===== src/rtl/tilemap_addr_gen.sv =====
// Tilemap address generator: per-layer scroll/flip tile fetches time-multiplexed
// with acknowledged CPU tile-RAM accesses in the spare slots of each 8-pixel group.
module tilemap_addr_gen #(
  parameter int LAYERS    = 2,
  parameter int COLS_LOG2 = 6,
  parameter int ROWS_LOG2 = 5,
  parameter int SX_W      = 9,
  parameter int SY_W      = 8,
  parameter int CA_W      = 14,
  parameter int GA_W      = 14,
  localparam int LB       = (LAYERS > 1) ? $clog2(LAYERS) : 1
) (
  input  logic            CLK_6M,
  input  logic            RST_N,
  input  logic            PIX_EN,
  input  logic            HSYNC,
  input  logic            VSYNC,
  input  logic            FLIP,
  input  logic            LATCH,
  input  logic            RCS,
  input  logic            WE,
  input  logic [CA_W-1:0] CA,
  input  logic [7:0]      CD,
  output logic [GA_W-1:0] GA,
  output logic [LB-1:0]   GA_LAYER,
  output logic            GA_VALID,
  output logic            RWE,
  output logic            ROE,
  output logic [7:0]      RD,
  output logic            CPU_ACK
);

  logic [SX_W-1:0] hCnt_q, hCnt_d;
  logic [SY_W-1:0] vCnt_q, vCnt_d;
  logic            hsPrev_q, vsPrev_q, rcsPrev_q;
  logic            flip_q, flip_d;
  logic            pending_q, pending_d;
  logic [SX_W-1:0] sxShadow_q [LAYERS];
  logic [SX_W-1:0] sxShadow_d [LAYERS];
  logic [SX_W-1:0] sxLive_q   [LAYERS];
  logic [SX_W-1:0] sxLive_d   [LAYERS];
  logic [SY_W-1:0] syShadow_q [LAYERS];
  logic [SY_W-1:0] syShadow_d [LAYERS];
  logic [SY_W-1:0] syLive_q   [LAYERS];
  logic [SY_W-1:0] syLive_d   [LAYERS];
  logic [GA_W-1:0] ga_q, ga_d;
  logic [LB-1:0]   gaLayer_q, gaLayer_d;
  logic            gaValid_q, gaValid_d;
  logic            rwe_q, rwe_d, roe_q, roe_d, ack_q, ack_d;
  logic [7:0]      rd_q, rd_d;

  logic            hsRise, vsRise, rcsRise, scrollWr, isFetch;
  logic [2:0]      slot;
  logic [LB-1:0]   fetchLayer, wrLayer;
  logic [SX_W-1:0] sxSel, xPos;
  logic [SY_W-1:0] sySel, yPos;
  logic            unusedBits;

  always_comb begin
    hsRise     = HSYNC & ~hsPrev_q;
    vsRise     = VSYNC & ~vsPrev_q;
    rcsRise    = RCS & ~rcsPrev_q;
    slot       = hCnt_q[2:0];
    fetchLayer = slot[LB-1:0];
    isFetch    = (slot < 3'(LAYERS));
    sxSel      = '0;
    sySel      = '0;
    for (int i = 0; i < LAYERS; i++) begin
      if (slot == 3'(i)) begin
        sxSel = sxLive_q[i];
        sySel = syLive_q[i];
      end
    end
    // Look one tile ahead so the fetched tile is ready when its pixels start.
    xPos = hCnt_q + sxSel + SX_W'(8);
    yPos = vCnt_q + sySel;
    if (flip_q) begin
      xPos = ~xPos;
      yPos = ~yPos;
    end
    unusedBits = ^{xPos[2:0], yPos[2:0]};

    hCnt_d   = hsRise ? '0 : (PIX_EN ? hCnt_q + SX_W'(1) : hCnt_q);
    vCnt_d   = vsRise ? '0 : (hsRise ? vCnt_q + SY_W'(1) : vCnt_q);
    flip_d   = hsRise ? FLIP : flip_q;
    scrollWr = LATCH & WE;
    wrLayer  = CA[LB+1:2];
    for (int i = 0; i < LAYERS; i++) begin
      sxShadow_d[i] = sxShadow_q[i];
      syShadow_d[i] = syShadow_q[i];
      if (scrollWr && wrLayer == LB'(i)) begin
        case (CA[1:0])
          2'd0:    sxShadow_d[i][7:0] = CD;
          2'd1:    sxShadow_d[i][SX_W-1:8] = CD[SX_W-9:0];
          2'd2:    syShadow_d[i] = SY_W'(CD);
          default: ;
        endcase
      end
      // Live takes the shadow including any write landing in the same cycle.
      sxLive_d[i] = hsRise ? sxShadow_d[i] : sxLive_q[i];
      syLive_d[i] = hsRise ? syShadow_d[i] : syLive_q[i];
    end

    ga_d      = ga_q;
    gaLayer_d = gaLayer_q;
    rd_d      = rd_q;
    gaValid_d = 1'b0;
    rwe_d     = 1'b0;
    roe_d     = 1'b0;
    ack_d     = 1'b0;
    pending_d = pending_q;
    if (isFetch) begin
      ga_d      = GA_W'({fetchLayer, yPos[ROWS_LOG2+2:3], xPos[COLS_LOG2+2:3]});
      gaLayer_d = fetchLayer;
      gaValid_d = 1'b1;
      roe_d     = 1'b1;
    end else if (pending_q) begin
      ga_d      = GA_W'(CA);
      rwe_d     = WE;
      roe_d     = ~WE;
      rd_d      = CD;
      ack_d     = 1'b1;
      pending_d = 1'b0;
    end
    if (rcsRise) pending_d = 1'b1;
  end

  // Edge detectors keep tracking during reset so a level already high at release is no new edge.
  always_ff @(posedge CLK_6M) begin
    hsPrev_q  <= HSYNC;
    vsPrev_q  <= VSYNC;
    rcsPrev_q <= RCS;
    if (!RST_N) begin
      hCnt_q    <= '0;
      vCnt_q    <= '0;
      flip_q    <= 1'b0;
      pending_q <= 1'b0;
      for (int i = 0; i < LAYERS; i++) begin
        sxShadow_q[i] <= '0;
        sxLive_q[i]   <= '0;
        syShadow_q[i] <= '0;
        syLive_q[i]   <= '0;
      end
      ga_q      <= '0;
      gaLayer_q <= '0;
      gaValid_q <= 1'b0;
      rwe_q     <= 1'b0;
      roe_q     <= 1'b0;
      rd_q      <= '0;
      ack_q     <= 1'b0;
    end else begin
      hCnt_q    <= hCnt_d;
      vCnt_q    <= vCnt_d;
      flip_q    <= flip_d;
      pending_q <= pending_d;
      for (int i = 0; i < LAYERS; i++) begin
        sxShadow_q[i] <= sxShadow_d[i];
        sxLive_q[i]   <= sxLive_d[i];
        syShadow_q[i] <= syShadow_d[i];
        syLive_q[i]   <= syLive_d[i];
      end
      ga_q      <= ga_d;
      gaLayer_q <= gaLayer_d;
      gaValid_q <= gaValid_d;
      rwe_q     <= rwe_d;
      roe_q     <= roe_d;
      rd_q      <= rd_d;
      ack_q     <= ack_d;
    end
  end

  assign GA       = ga_q;
  assign GA_LAYER = gaLayer_q;
  assign GA_VALID = gaValid_q;
  assign RWE      = rwe_q;
  assign ROE      = roe_q;
  assign RD       = rd_q;
  assign CPU_ACK  = ack_q;

endmodule


===== config.mk =====
export PLATFORM = asap7
export DESIGN_NAME = tilemap_addr_gen
export DESIGN_NICKNAME = d
export VERILOG_FILES = /design/src/rtl/tilemap_addr_gen.sv
export SDC_FILE = /design/constraint.sdc
export NUM_CORES = 1
export LEC_CHECK = 0
export BUFFER_PORTS_ARGS = -buffer_cell BUFx3_ASAP7_75t_R
export CORE_MARGIN = 1
export CORE_UTILIZATION = 50
export CORNER = BC
export CTS_CLUSTER_SIZE = 25
export DETAILED_ROUTE_END_ITERATION = 8
export PLACE_DENSITY = 0.71
export SLEW_MARGIN = 20
export SYNTH_ARGS = -nofsm -noshare
export SYNTH_HDL_FRONTEND = slang
export SYNTH_SLANG_ARGS = --single-unit
export TNS_END_PERCENT = 30

===== constraint.sdc =====
# times in ps, capacitances in fF
create_clock -name CLK_6M -period 320 [get_ports CLK_6M]
set_clock_uncertainty 20 [all_clocks]
set_input_delay 48 -clock CLK_6M [delete_from_list [all_inputs] [get_ports CLK_6M]]
set_output_delay 48 -clock CLK_6M [all_outputs]
set_load 2 [all_outputs]

# After elaboration in Yosys (flattened, before gate mapping)
# Memory sizes are Yosys's and may differ from the RTL's.
# Index checks and enable logic that the tools add are counted.
[word_totals] regBits=49 ramBits=68 out_inout_bits=27 word_cells=99 memories=4
[op_classes] addsub=5 magnitude_cmp=1 eq_ne=4 muxes=38 bitwise=22 n_reduce_logical=10
[memory_table] name="sxLive_q" depth=2 word_bits=9 rd=2 rd_ports_with_merged_regs=0 wr=2 line_no="40" text="logic [SX_W-1:0] sxLive_q [LAYERS];"
[memory_table] name="sxShadow_q" depth=2 word_bits=9 rd=2 rd_ports_with_merged_regs=0 wr=2 line_no="38" text="logic [SX_W-1:0] sxShadow_q [LAYERS];"
[memory_table] name="syLive_q" depth=2 word_bits=8 rd=2 rd_ports_with_merged_regs=0 wr=2 line_no="44" text="logic [SY_W-1:0] syLive_q [LAYERS];"
[memory_table] name="syShadow_q" depth=2 word_bits=8 rd=2 rd_ports_with_merged_regs=0 wr=2 line_no="42" text="logic [SY_W-1:0] syShadow_q [LAYERS];"
[op_table] op="two-way mux 8 bit" n=15
[op_table] op="two-way mux 9 bit" n=11
[op_table] op="two-way mux 12 bit" n=2
[op_table] op="two-way mux 1 bit" n=10
[op_table] op="adder 9 x 1 -> 9 bit (second input constant)" n=1
[op_table] op="adder 9 x 4 -> 9 bit (second input constant)" n=1
[op_table] op="adder 9 bit" n=1
[op_table] op="inverter 9 bit" n=1
[op_table] op="adder 8 x 1 -> 8 bit (second input constant)" n=1
[op_table] op="adder 8 bit" n=1
[op_table] op="inverter 1 bit" n=8
[op_table] op="inverter 8 bit" n=1
[op_table] op="bitwise OR 1 bit" n=8
[op_table] op="OR reduction 2 bit" n=3
[op_table] op="AND 1 bit" n=4
[op_table] op="== test 3 x 1 -> 1 bit (second input constant)" n=1
[op_table] op="zero test 3 bit" n=1
[op_table] op="less-than comparator 3 x 2 -> 1 bit (second input constant)" n=1
[op_table] op="OR reduction 3 bit" n=1
[op_table] op="== test 2 x 1 -> 1 bit (second input constant)" n=1
[op_table] op="== test 2 bit (second input constant)" n=1
[op_table] op="logical AND 1 bit" n=2
[op_table] op="zero test 2 bit" n=1
[op_table] op="inequality test 2 bit (second input constant)" n=1
[op_table] op="2 further kinds" n=2

# Depth between registers and ports, before layout
# Gate-level depths: netlist of run 1.
[depth] ltp_word=8 ltp_mapped=10 depth_no_buf=8

# Least setup slack after synthesis of run 1
# Ideal clock, no wire load.
[synth_timing] kind="register to register" from="register hCnt_q[0]" to="register hCnt_q[8]" setup_ps=15.0 arrival_ps=242.0 path_slack_ps=43.0 stages_incl_launch_ff=10 path_buffers=3 cell_sequence="DFFHQNx1 -> BUFx3 -> BUFx4f -> BUFx3 -> OR3x1 -> OR3x1 -> OR3x1 -> OR3x1 -> XOR2x2 -> AND2x2"
[synth_between] elab_chain_cells=1
[synth_lines] item="start: declaration" line_no="33" text="logic [SX_W-1:0] hCnt_q, hCnt_d;"
[synth_lines] item="start signal: assignment" line_no="152" text="hCnt_q <= hCnt_d;"
[synth_lines] item="adder 9 x 1 -> 9 bit" line_no="83" text="hCnt_d = hsRise ? '0 : (PIX_EN ? hCnt_q + SX_W'(1) : hCnt_q);"
# No other way between the ends.
# A chain may end at the register's enable or synchronous reset.

# Worst setup path in the final report of run 1
[layout_timing] from="register hCnt_q[1]" to="register ga_q[4] (netlist: GA[4])"
[layout_between] elab_chain_cells=8 elab_cells_between_ends=11 classes_between="2 x add/sub; 1 x order compare; 1 x eq/ne; 4 x mux; 1 x bitwise; 2 x reduce/logical"
[layout_lines] item="zero test 3 bit" line_no="69" text="if (slot == 3'(i)) begin"
[layout_lines] item="two-way mux 9 bit (2 in a row)" line_no="69"
[layout_lines] item="adder 9 bit" line_no="75" text="xPos = hCnt_q + sxSel + SX_W'(8);"
[layout_lines] item="adder 9 x 4 -> 9 bit" line_no="75"
[layout_lines] item="inverter 9 bit" line_no="78" text="xPos = ~xPos;"
[layout_lines] item="two-way mux 9 bit" line_no="77" text="if (flip_q) begin"
[layout_lines] item="two-way mux 12 bit" line_no="112" text="if (isFetch) begin"
[layout_lines] item="end signal: assignment" line_no="162" text="ga_q <= ga_d;"
[layout_lines] item="end: declaration" line_no="46" text="logic [GA_W-1:0] ga_q, ga_d;"
# Several ways; a longest one is shown, not always the timed one.

==> results.json, run 1 <==
{
  "hold_slack_ps": 2.88,
  "synthSimpleGateAreaFrac_pct": 21.6,
  "finalHoldViolCount": 0,
  "cp_slowest_cell": "DFFHQNx1",
  "start_util_pct": 50.9,
  "clk_latency_ps": 50,
  "critical_path_required_ps": 351,
  "clock_sinks": 111,
  "yosysTopAreaCellShare_pct": 40.7,
  "ys.flop_type": "DFFHQNx1",
  "wirelength_mm": 1.40,
  "finalNetCount": 665,
  "hpwl_mm": 1.01,
  "grt_pass1_wl_mm": 2.21,
  "grt_use_total_pct": 8.12,
  "fin_setup_tns_ps": 0,
  "dp.cells": 691,
  "period_share_pct": 89.4,
  "fmax_ghz": 3.49,
  "final_util_pct": 55.4,
  "vdd_drop_max_v": 0.00379,
  "cts_tree": "built",
  "final_antenna_net_count": 0,
  "setup_viol": 0,
  "synth_comb_area_leader": "simple AND/OR/NAND/NOR gates",
  "p_per_area_nw_per_um2": 13100,
  "finalCriticalPeriod_ps": 286,
  "grt_max_degree": 55,
  "fin_cells": 731,
  "cts_hold_buffers": 20,
  "htree_levels": 3,
  "ys_seq_elements": 111,
  "synthAdderAreaFrac_pct": 0.165,
  "grtUsagem4_pct": 2.45,
  "grt_util_m2_pct": 19.9,
  "leakagePower_nw": 57.6,
  "grt_overflow": 0,
  "synth_xor_area_share_pct": 7.55,
  "worstHoldPathCells": 4,
  "crit_type": "register to register",
  "async_reset_ff_share_pct": 0,
  "vias_per_cell": 6.89,
  "fp.dieH_um": 14.6,
  "synth.distinct_cells": 36,
  "power.total_mw": 1.14,
  "core_area_um2": 156,
  "fp.dieW_um": 14.6,
  "drv_slew": 0,
  "dr.pass1.iters": 4,
  "yosysWarnings": 1,
  "rsz0062_at_grt": "no",
  "synth_compound_area_share_pct": 20.5,
  "yosys.area.top_type": "DFFHQNx1",
  "synth_cells": 601,
  "critPathLaunchType": "register",
  "area_delta_synth_final_pct": 8.97,
  "num_rows": 46,
  "root_buffer": "BUFx4",
  "synth_area_um2": 79.5,
  "outcome": "completed",
  "cp.arrival_ps": 318,
  "wl_per_cell_um": 1.91,
  "port_buffers": 57,
  "cap_viol_max_count": 0,
  "grt_pass1_vias": 4542,
  "grt_use_m3_pct": 15.2,
  "die_area_um2": 213,
  "clkTransAtPathRegs_ps": 22,
  "drt-initial-drc-count": 158,
  "cts_resized": 0,
  "syn_nets": 632,
  "yosysSeqAreaShare_pct": 40.7,
  "synth_area_leaders": "DFFHQNx1 41%, NAND2x1 11%, OA211x2 9.2%, BUFx2 5.5%, OA21x2 4.2%",
  "hold_path.class": "primary input to register",
  "antenna_cells": 0,
  "slew-limit-headroom_pct": 59.9,
  "drive_above_1_share_pct": 46.0,
  "drc": 0,
  "cp_max_fo": 20,
  "io_pins": 58,
  "cts.path.max_buffers": 2,
  "place_congestion": 0.549,
  "reg2reg_depth": 8,
  "cts_setup_buffers": 0,
  "end_kind": "register",
  "cts_buffers": 9,
  "cp_cell_sequence": "AND2x4, OA211x2, NAND2x1, XOR2x2, XNOR2x2, AND3x1, AO222x2, OR2x2",
  "avgSynthCellArea_um2": 0.132,
  "num_vias": 5037,
  "grt.busiest_layer": "M2",
  "worst_pin_slew_ps": 128,
  "critPathMaxStageDelay_ps": 55
}
## cell usage in the layout, fill, tap and decap left out, types with 2 or more instances in the layout
cell type	n
AO222x2	6
AO221x1	4
AND3x1	18
AO32x1	4
XOR2x2	11
XNOR2x1	5
OA21x2	33
BUFx3	64
NAND2x1	99
XNOR2x2	21
NOR2x1	10
DFFHQNx1	111
OR3x1	12
BUFx2	25
AO22x1	3
AND2x2	22
INVx1	54
AO21x1	12
OR4x1	5
OA211x2	63
AO211x2	3
BUFx12	2
OR2x2	25
BUFx4	9
OAI21x1	3
## synth_stat cells, types with 4 or more instances
cell type,number
NAND2x1,99
NOR2x1,10
AND2x2,22
XNOR2x2,21
AO222x2,6
OR2x2,25
OR4x1,5
AO32x1,4
INVx1,54
AO21x1,12
AO221x1,4
OR3x1,12
OA211x2,63
XOR2x2,11
BUFx2,60
OA21x2,33
AND3x1,18
XNOR2x1,5
DFFHQNx1,111
## state kept, by name, summed over array words and instances (netlist names), 8 cells and up
register and cells:
GA 14, syShadow_q 16, sxShadow_q 15, hCnt_q 9
syLive_q 16, vCnt_q 8, RD 8, sxLive_q 15
## worst max-delay path, delay by kind of cell, from the launching register on
kind | cells | cell delay, ps
DFF | 1 | 55
and+or+nand+nor | 4 | 77
xor gates and xnor gates | 2 | 61
AOI/OAI and AO/OA | 2 | 70
## metrics by stage
stage | setup WS (ps) | area, um2
after floorplan | 43.0 | 79.5
after global placement | 41.1 | 82.7
after detailed placement | 37.5 | 82.7
after CTS | 39.1 | 86.4
after global routing | 33.0 | 86.6
final | 33.8 | 86.6
## report_power, final
part | internal, mW | switching (mW) | total [mW]
logic | 0.125 | 0.0974 | 0.223
clock network | 0.167 | 0.178 | 0.345
registers | 0.554 | 0.0161 | 0.570
## final timing paths
path	start	end	slack [ps]
setup reg to reg	hCnt_q[1]$_SDFFE_PP0P_	GA[4]$_SDFFE_PN0P_	34
hold / removal	PIX_EN	hCnt_q[1]$_SDFFE_PP0P_	3
setup / recovery	hCnt_q[1]$_SDFFE_PP0P_	GA[4]$_SDFFE_PN0P_	34
hold reg to reg	syLive_q[0][5]$_SDFFE_PN0P_	syLive_q[0][5]$_SDFFE_PN0P_	25
## kinds of logic (layout without fill, tap and decap cells)
group / count (synthesis) / after routing
buf+inv: 121 / 159
fa+ha+maj: 1 / 1
xor+xnor: 37 / 37
simple gates: 194 / 194
flops: 111 / 111
compound gates: 137 / 137
## layout make-up
type,instances,area (um2)
fillers,771,69.6
inverters,55,2.42
clock buffers,14,2.01
clock inverters,2,0.190
multi-input cells,369,39.6
flip-flops and latches,111,32.4
well taps,92,2.68
repair buffers,88,7.35
## per-layer routing
metal / vias to the layer above / wire length, um / part of all wire (%)
M1: 2035 / - / -
M2: 2776 / 625 / 45
M3: 205 / 642 / 46
M4: 21 / 111 / 7.9
M5: 0 / 21 / 1.5
M6: 0 / 0 / 0
M7: - / 0 / 0
(Power assumes the default switching activity.)
==> run 2, diff against run 1 <==
- RECOVER_POWER: not set -> 50
- SLEW_MARGIN: 20 -> not set
==> results.json, run 2 (synthesized netlist as in run 1, its figures left out) <==
{
  "outcome": "completed",
  "slew-limit-headroom_pct": 51.9,
  "clock_power_share_pct": 30.4,
  "swShare_pct": 25.7,
  "fmax_ghz": 3.37,
  "reg_top3": "syLive_q x16, syShadow_q x16",
  "io_pins": 58,
  "crit_type": "register to register",
  "clkTransAtPathRegs_ps": 22,
  "dpl-instance-area_um2": 82.7,
  "cp.arrival_ps": 328,
  "cp_max_fo": 20,
  "fillCellCount": 798,
  "grt_max_degree": 55,
  "drt-initial-drc-count": 151,
  "pre_cts_ws_ps": 37.5,
  "die_area_um2": 213,
  "rsz0062_at_grt": "no",
  "final_util_pct": 55.1,
  "wl_per_cell_um": 1.91,
  "area_delta_synth_final_pct": 8.29,
  "cts_resized": 0,
  "core_area_um2": 156,
  "vdd_drop_max_v": 0.00379,
  "design_area_um2": 86.1,
  "finalNetCount": 665,
  "finalCriticalPeriod_ps": 297,
  "vias_per_cell": 6.89,
  "dr.pass1.iters": 4,
  "fp.dieW_um": 14.6,
  "final_antenna_net_count": 0,
  "critPathLaunchType": "register",
  "worst_pin_slew_ps": 154,
  "mostFrequentLayoutCell": "DFFHQNx1",
  "switchingPower_mw": 0.291,
  "fin_ws_ps": 23.4,
  "clock_sinks": 111,
  "p_per_area_nw_per_um2": 13200,
  "cts_setup_buffers": 0,
  "leakagePower_nw": 56.6,
  "pwr-share-comb_pct": 19.3,
  "num_vias": 5040,
  "fin_setup_tns_ps": 0,
  "cts.path.max_buffers": 2,
  "wirelength_mm": 1.40,
  "start_util_pct": 50.9,
  "grt_pass1_vias": 4542,
  "intPower_mw": 0.843,
  "cap_viol_max_count": 0,
  "root_buffer": "BUFx4",
  "critical_path_required_ps": 351,
  "layout_common_cells": "111 x DFFHQNx1, 99 x NAND2x1, 63 x OA211x2",
  "hpwl_mm": 1.01,
  "cts_hold_buffers": 20,
  "hold_path.class": "primary input to register",
  "port_buffers": 57,
  "drc": 0,
  "place_congestion": 0.549,
  "hold_slack_ps": 2.97,
  "setup_viol": 0,
  "drv_slew": 0,
  "period_share_pct": 92.7,
  "fp.dieH_um": 14.6,
  "grt_pass1_wl_mm": 2.21,
  "end_kind": "register",
  "clk_latency_ps": 50,
  "seq_power_share_pct": 50.2,
  "cts_tree": "built",
  "grt_overflow": 0,
  "num_rows": 46,
  "antenna_cells": 0,
  "drive_above_1_share_pct": 46.0,
  "finalHoldViolCount": 0,
  "cts_buffers": 9,
  "grt_use_total_pct": 8.12,
  "htree_levels": 3
}
==> run 2: changes by cell type in the layout (fill, tap and decap cells not counted) <==
cell | before | now
BUFx2 | 25 | 58
BUFx3 | 64 | 31
AND2x2 | 22 | 23
AND2x4 | 1 | 0
==> run 2: per-stage QoR <==
step	total power, mW	cells
floorplan	0.770	601
global placement	0.806	691
detailed placement	0.808	691
CTS	1.14	727
global route	1.16	731
finish	1.13	731
==> run 2: worst paths after layout <==
| kind | from | end | slack (ps) | cells after the start |
|---|---|---|---|---|
| worst max register to register | hCnt_q[1]$_SDFFE_PP0P_ | GA[4]$_SDFFE_PN0P_ | 23 | 8 |
| worst max-delay path | hCnt_q[1]$_SDFFE_PP0P_ | GA[4]$_SDFFE_PN0P_ | 23 | 8 |
| worst min register to register | syLive_q[0][5]$_SDFFE_PN0P_ | syLive_q[0][5]$_SDFFE_PN0P_ | 25 | 2 |
| worst min-delay path | PIX_EN | hCnt_q[1]$_SDFFE_PP0P_ | 3 | 4 |
==> run 2: cell type report <==
class                      count  area, um2  area share, %
clock inverter                 2      0.190          0.220
timing repair buffer          88       6.87           7.97
multi-input combinational    369       39.6           46.0
tap                           92       2.68           3.12
clock buffer                  14       2.01           2.34
sequential                   111       32.4           37.6
inverter                      55       2.42           2.81
==> run 2: routing by layer <==
| layer | up-vias | share of wire, % | global-route usage [%] | wire length [um] |
|---|---|---|---|---|
| M7 | - | 0 | 0 | 0 |
| M6 | 0 | 0 | 0 | 0 |
| M5 | 0 | 1.5 | 2.12 | 21 |
| M4 | 22 | 8.4 | 2.45 | 118 |
| M3 | 210 | 46 | 15.2 | 645 |
| M2 | 2774 | 44 | 19.9 | 613 |
| M1 | 2034 | - | - | - |
==> run 2: critical path, cell delays in order (launching register included) <==
cell and delay (ps):
DFFHQNx1 53, AND2x2 40, OA211x2 45, NAND2x1 15, XOR2x2 30, XNOR2x2 30
AND3x1 15, AO222x2 29, OR2x2 16
==> run 2: power groups by stage <==
| stage | sequential [mW] | combinational (mW) | clock, mW |
|---|---|---|---|
| 6_report | 0.570 | 0.219 | 0.345 |
| 5_1_grt | 0.571 | 0.229 | 0.361 |
| 4_1_cts | 0.570 | 0.223 | 0.347 |
| 3_5_place_dp | 0.591 | 0.217 | 0 |
| 3_3_place_gp | 0.591 | 0.215 | 0 |
| 2_1_floorplan | 0.587 | 0.182 | 0 |
==> run 3, diff against run 2 <==
- CTS_BUF_LIST: not set -> BUFx4_ASAP7_75t_R
==> results.json, run 3 (synthesized netlist as in run 1, its figures left out) <==
{
  "reg_top3": "syLive_q x16, syShadow_q x16",
  "p_per_area_nw_per_um2": 12300,
  "power.total_mw": 1.05,
  "period_share_pct": 92.3,
  "final_antenna_net_count": 0,
  "fillCellCount": 803,
  "cap_viol_max_count": 0,
  "cp.arrival_ps": 327,
  "clock_sinks": 111,
  "setup_viol": 0,
  "wirelength_mm": 1.39,
  "leakagePower_nw": 55.8,
  "cts_tree": "built",
  "cts.path.max_buffers": 2,
  "start_util_pct": 50.9,
  "clk_latency_ps": 51,
  "vdd_drop_max_v": 0.00295,
  "cp_max_fo": 20,
  "port_buffers": 57,
  "fp.dieH_um": 14.6,
  "cts_setup_buffers": 0,
  "multi_input_area_um2": 39.6,
  "regArea_um2": 32.4,
  "grt_use_total_pct": 8.10,
  "grt_overflow": 0,
  "root_buffer": "BUFx4",
  "hpwl_mm": 1.01,
  "worst_pin_slew_ps": 158,
  "num_vias": 4998,
  "rsz0062_at_grt": "no",
  "cts_buffers": 9,
  "final_util_pct": 54.6,
  "dr.pass1.iters": 4,
  "finalHoldViolCount": 0,
  "fmax_ghz": 3.39,
  "end_kind": "register",
  "finalCriticalPeriod_ps": 295,
  "dp.cells": 691,
  "fp.dieW_um": 14.6,
  "clkTransAtPathRegs_ps": 22,
  "antenna_cells": 0,
  "critPathLaunchType": "register",
  "drc": 0,
  "grt_pass1_vias": 4551,
  "core_area_um2": 156,
  "wl_per_cell_um": 1.90,
  "grt_max_degree": 55,
  "critical_path_required_ps": 352,
  "fin_cells": 731,
  "grt_pass1_wl_mm": 2.20,
  "slew-limit-headroom_pct": 50.5,
  "area_delta_synth_final_pct": 7.37,
  "vias_per_cell": 6.84,
  "design_area_um2": 85.4,
  "place_congestion": 0.549,
  "hold_path.class": "primary input to register",
  "hold_slack_ps": 3.28,
  "layout_common_cells": "111 x DFFHQNx1, 99 x NAND2x1, 63 x OA211x2",
  "fin_setup_tns_ps": 0,
  "outcome": "completed",
  "drive_above_1_share_pct": 46.0,
  "finalNetCount": 665,
  "crit_type": "register to register",
  "mostFrequentLayoutCell": "DFFHQNx1",
  "drt-initial-drc-count": 179,
  "io_pins": 58,
  "pre_cts_ws_ps": 37.5,
  "htree_levels": 3,
  "num_rows": 46,
  "dpl-instance-area_um2": 82.7,
  "drv_slew": 0,
  "fin_ws_ps": 24.7,
  "die_area_um2": 213
}
-- run 3: path summary, 6_finish.rpt --
path | from | endpoint | slack, ps | depth (start not counted)
hold reg to reg | syLive_q[0][5]$_SDFFE_PN0P_ | syLive_q[0][5]$_SDFFE_PN0P_ | 25 | 2
setup reg to reg | hCnt_q[1]$_SDFFE_PP0P_ | GA[4]$_SDFFE_PN0P_ | 25 | 8
setup / recovery | hCnt_q[1]$_SDFFE_PP0P_ | GA[4]$_SDFFE_PN0P_ | 25 | 8
hold / removal | PIX_EN | hCnt_q[1]$_SDFFE_PP0P_ | 3 | 4
-- run 3: area by class of cell --
| class | count | share of cell area, % |
|---|---|---|
| Inverter | 55 | 2.83 |
| Clock buffer | 10 | 1.20 |
| Timing Repair Buffer | 88 | 8.04 |
| Multi-Input combinational cell | 369 | 46.3 |
| Sequential cell | 111 | 37.9 |
| Clock inverter | 6 | 0.529 |
| Tap cell | 92 | 3.14 |
-- run 3: what timing repair did --
item	CTS	global route
endpoints found under the hold margin	22	5
hold buffers	20	4
resized for setup	0	0
-- run 3: per-layer routing --
metal / global-route usage [%] / up-vias / wire length (um)
M7: 0 / - / 0
M6: 0 / 0 / 0
M5: 2.12 / 0 / 20
M4: 2.54 / 19 / 110
M3: 15.2 / 201 / 638
M2: 19.7 / 2744 / 623
M1: - / 2034 / -
-- run 3: where the power goes --
| group | internal (mW) | switching, mW | total, mW |
|---|---|---|---|
| Clock | 0.0851 | 0.178 | 0.263 |
| Sequential | 0.554 | 0.0160 | 0.570 |
| Combinational | 0.122 | 0.0971 | 0.219 |
| Total | 0.761 | 0.291 | 1.05 |
-- run 3: critical path: stages (launching register included) --
cell      delay [ps]
DFFHQNx1          53
AND2x2            40
OA211x2           45
NAND2x1           15
XOR2x2            30
XNOR2x2           30
AND3x1            15
AO222x2           29
OR2x2             16
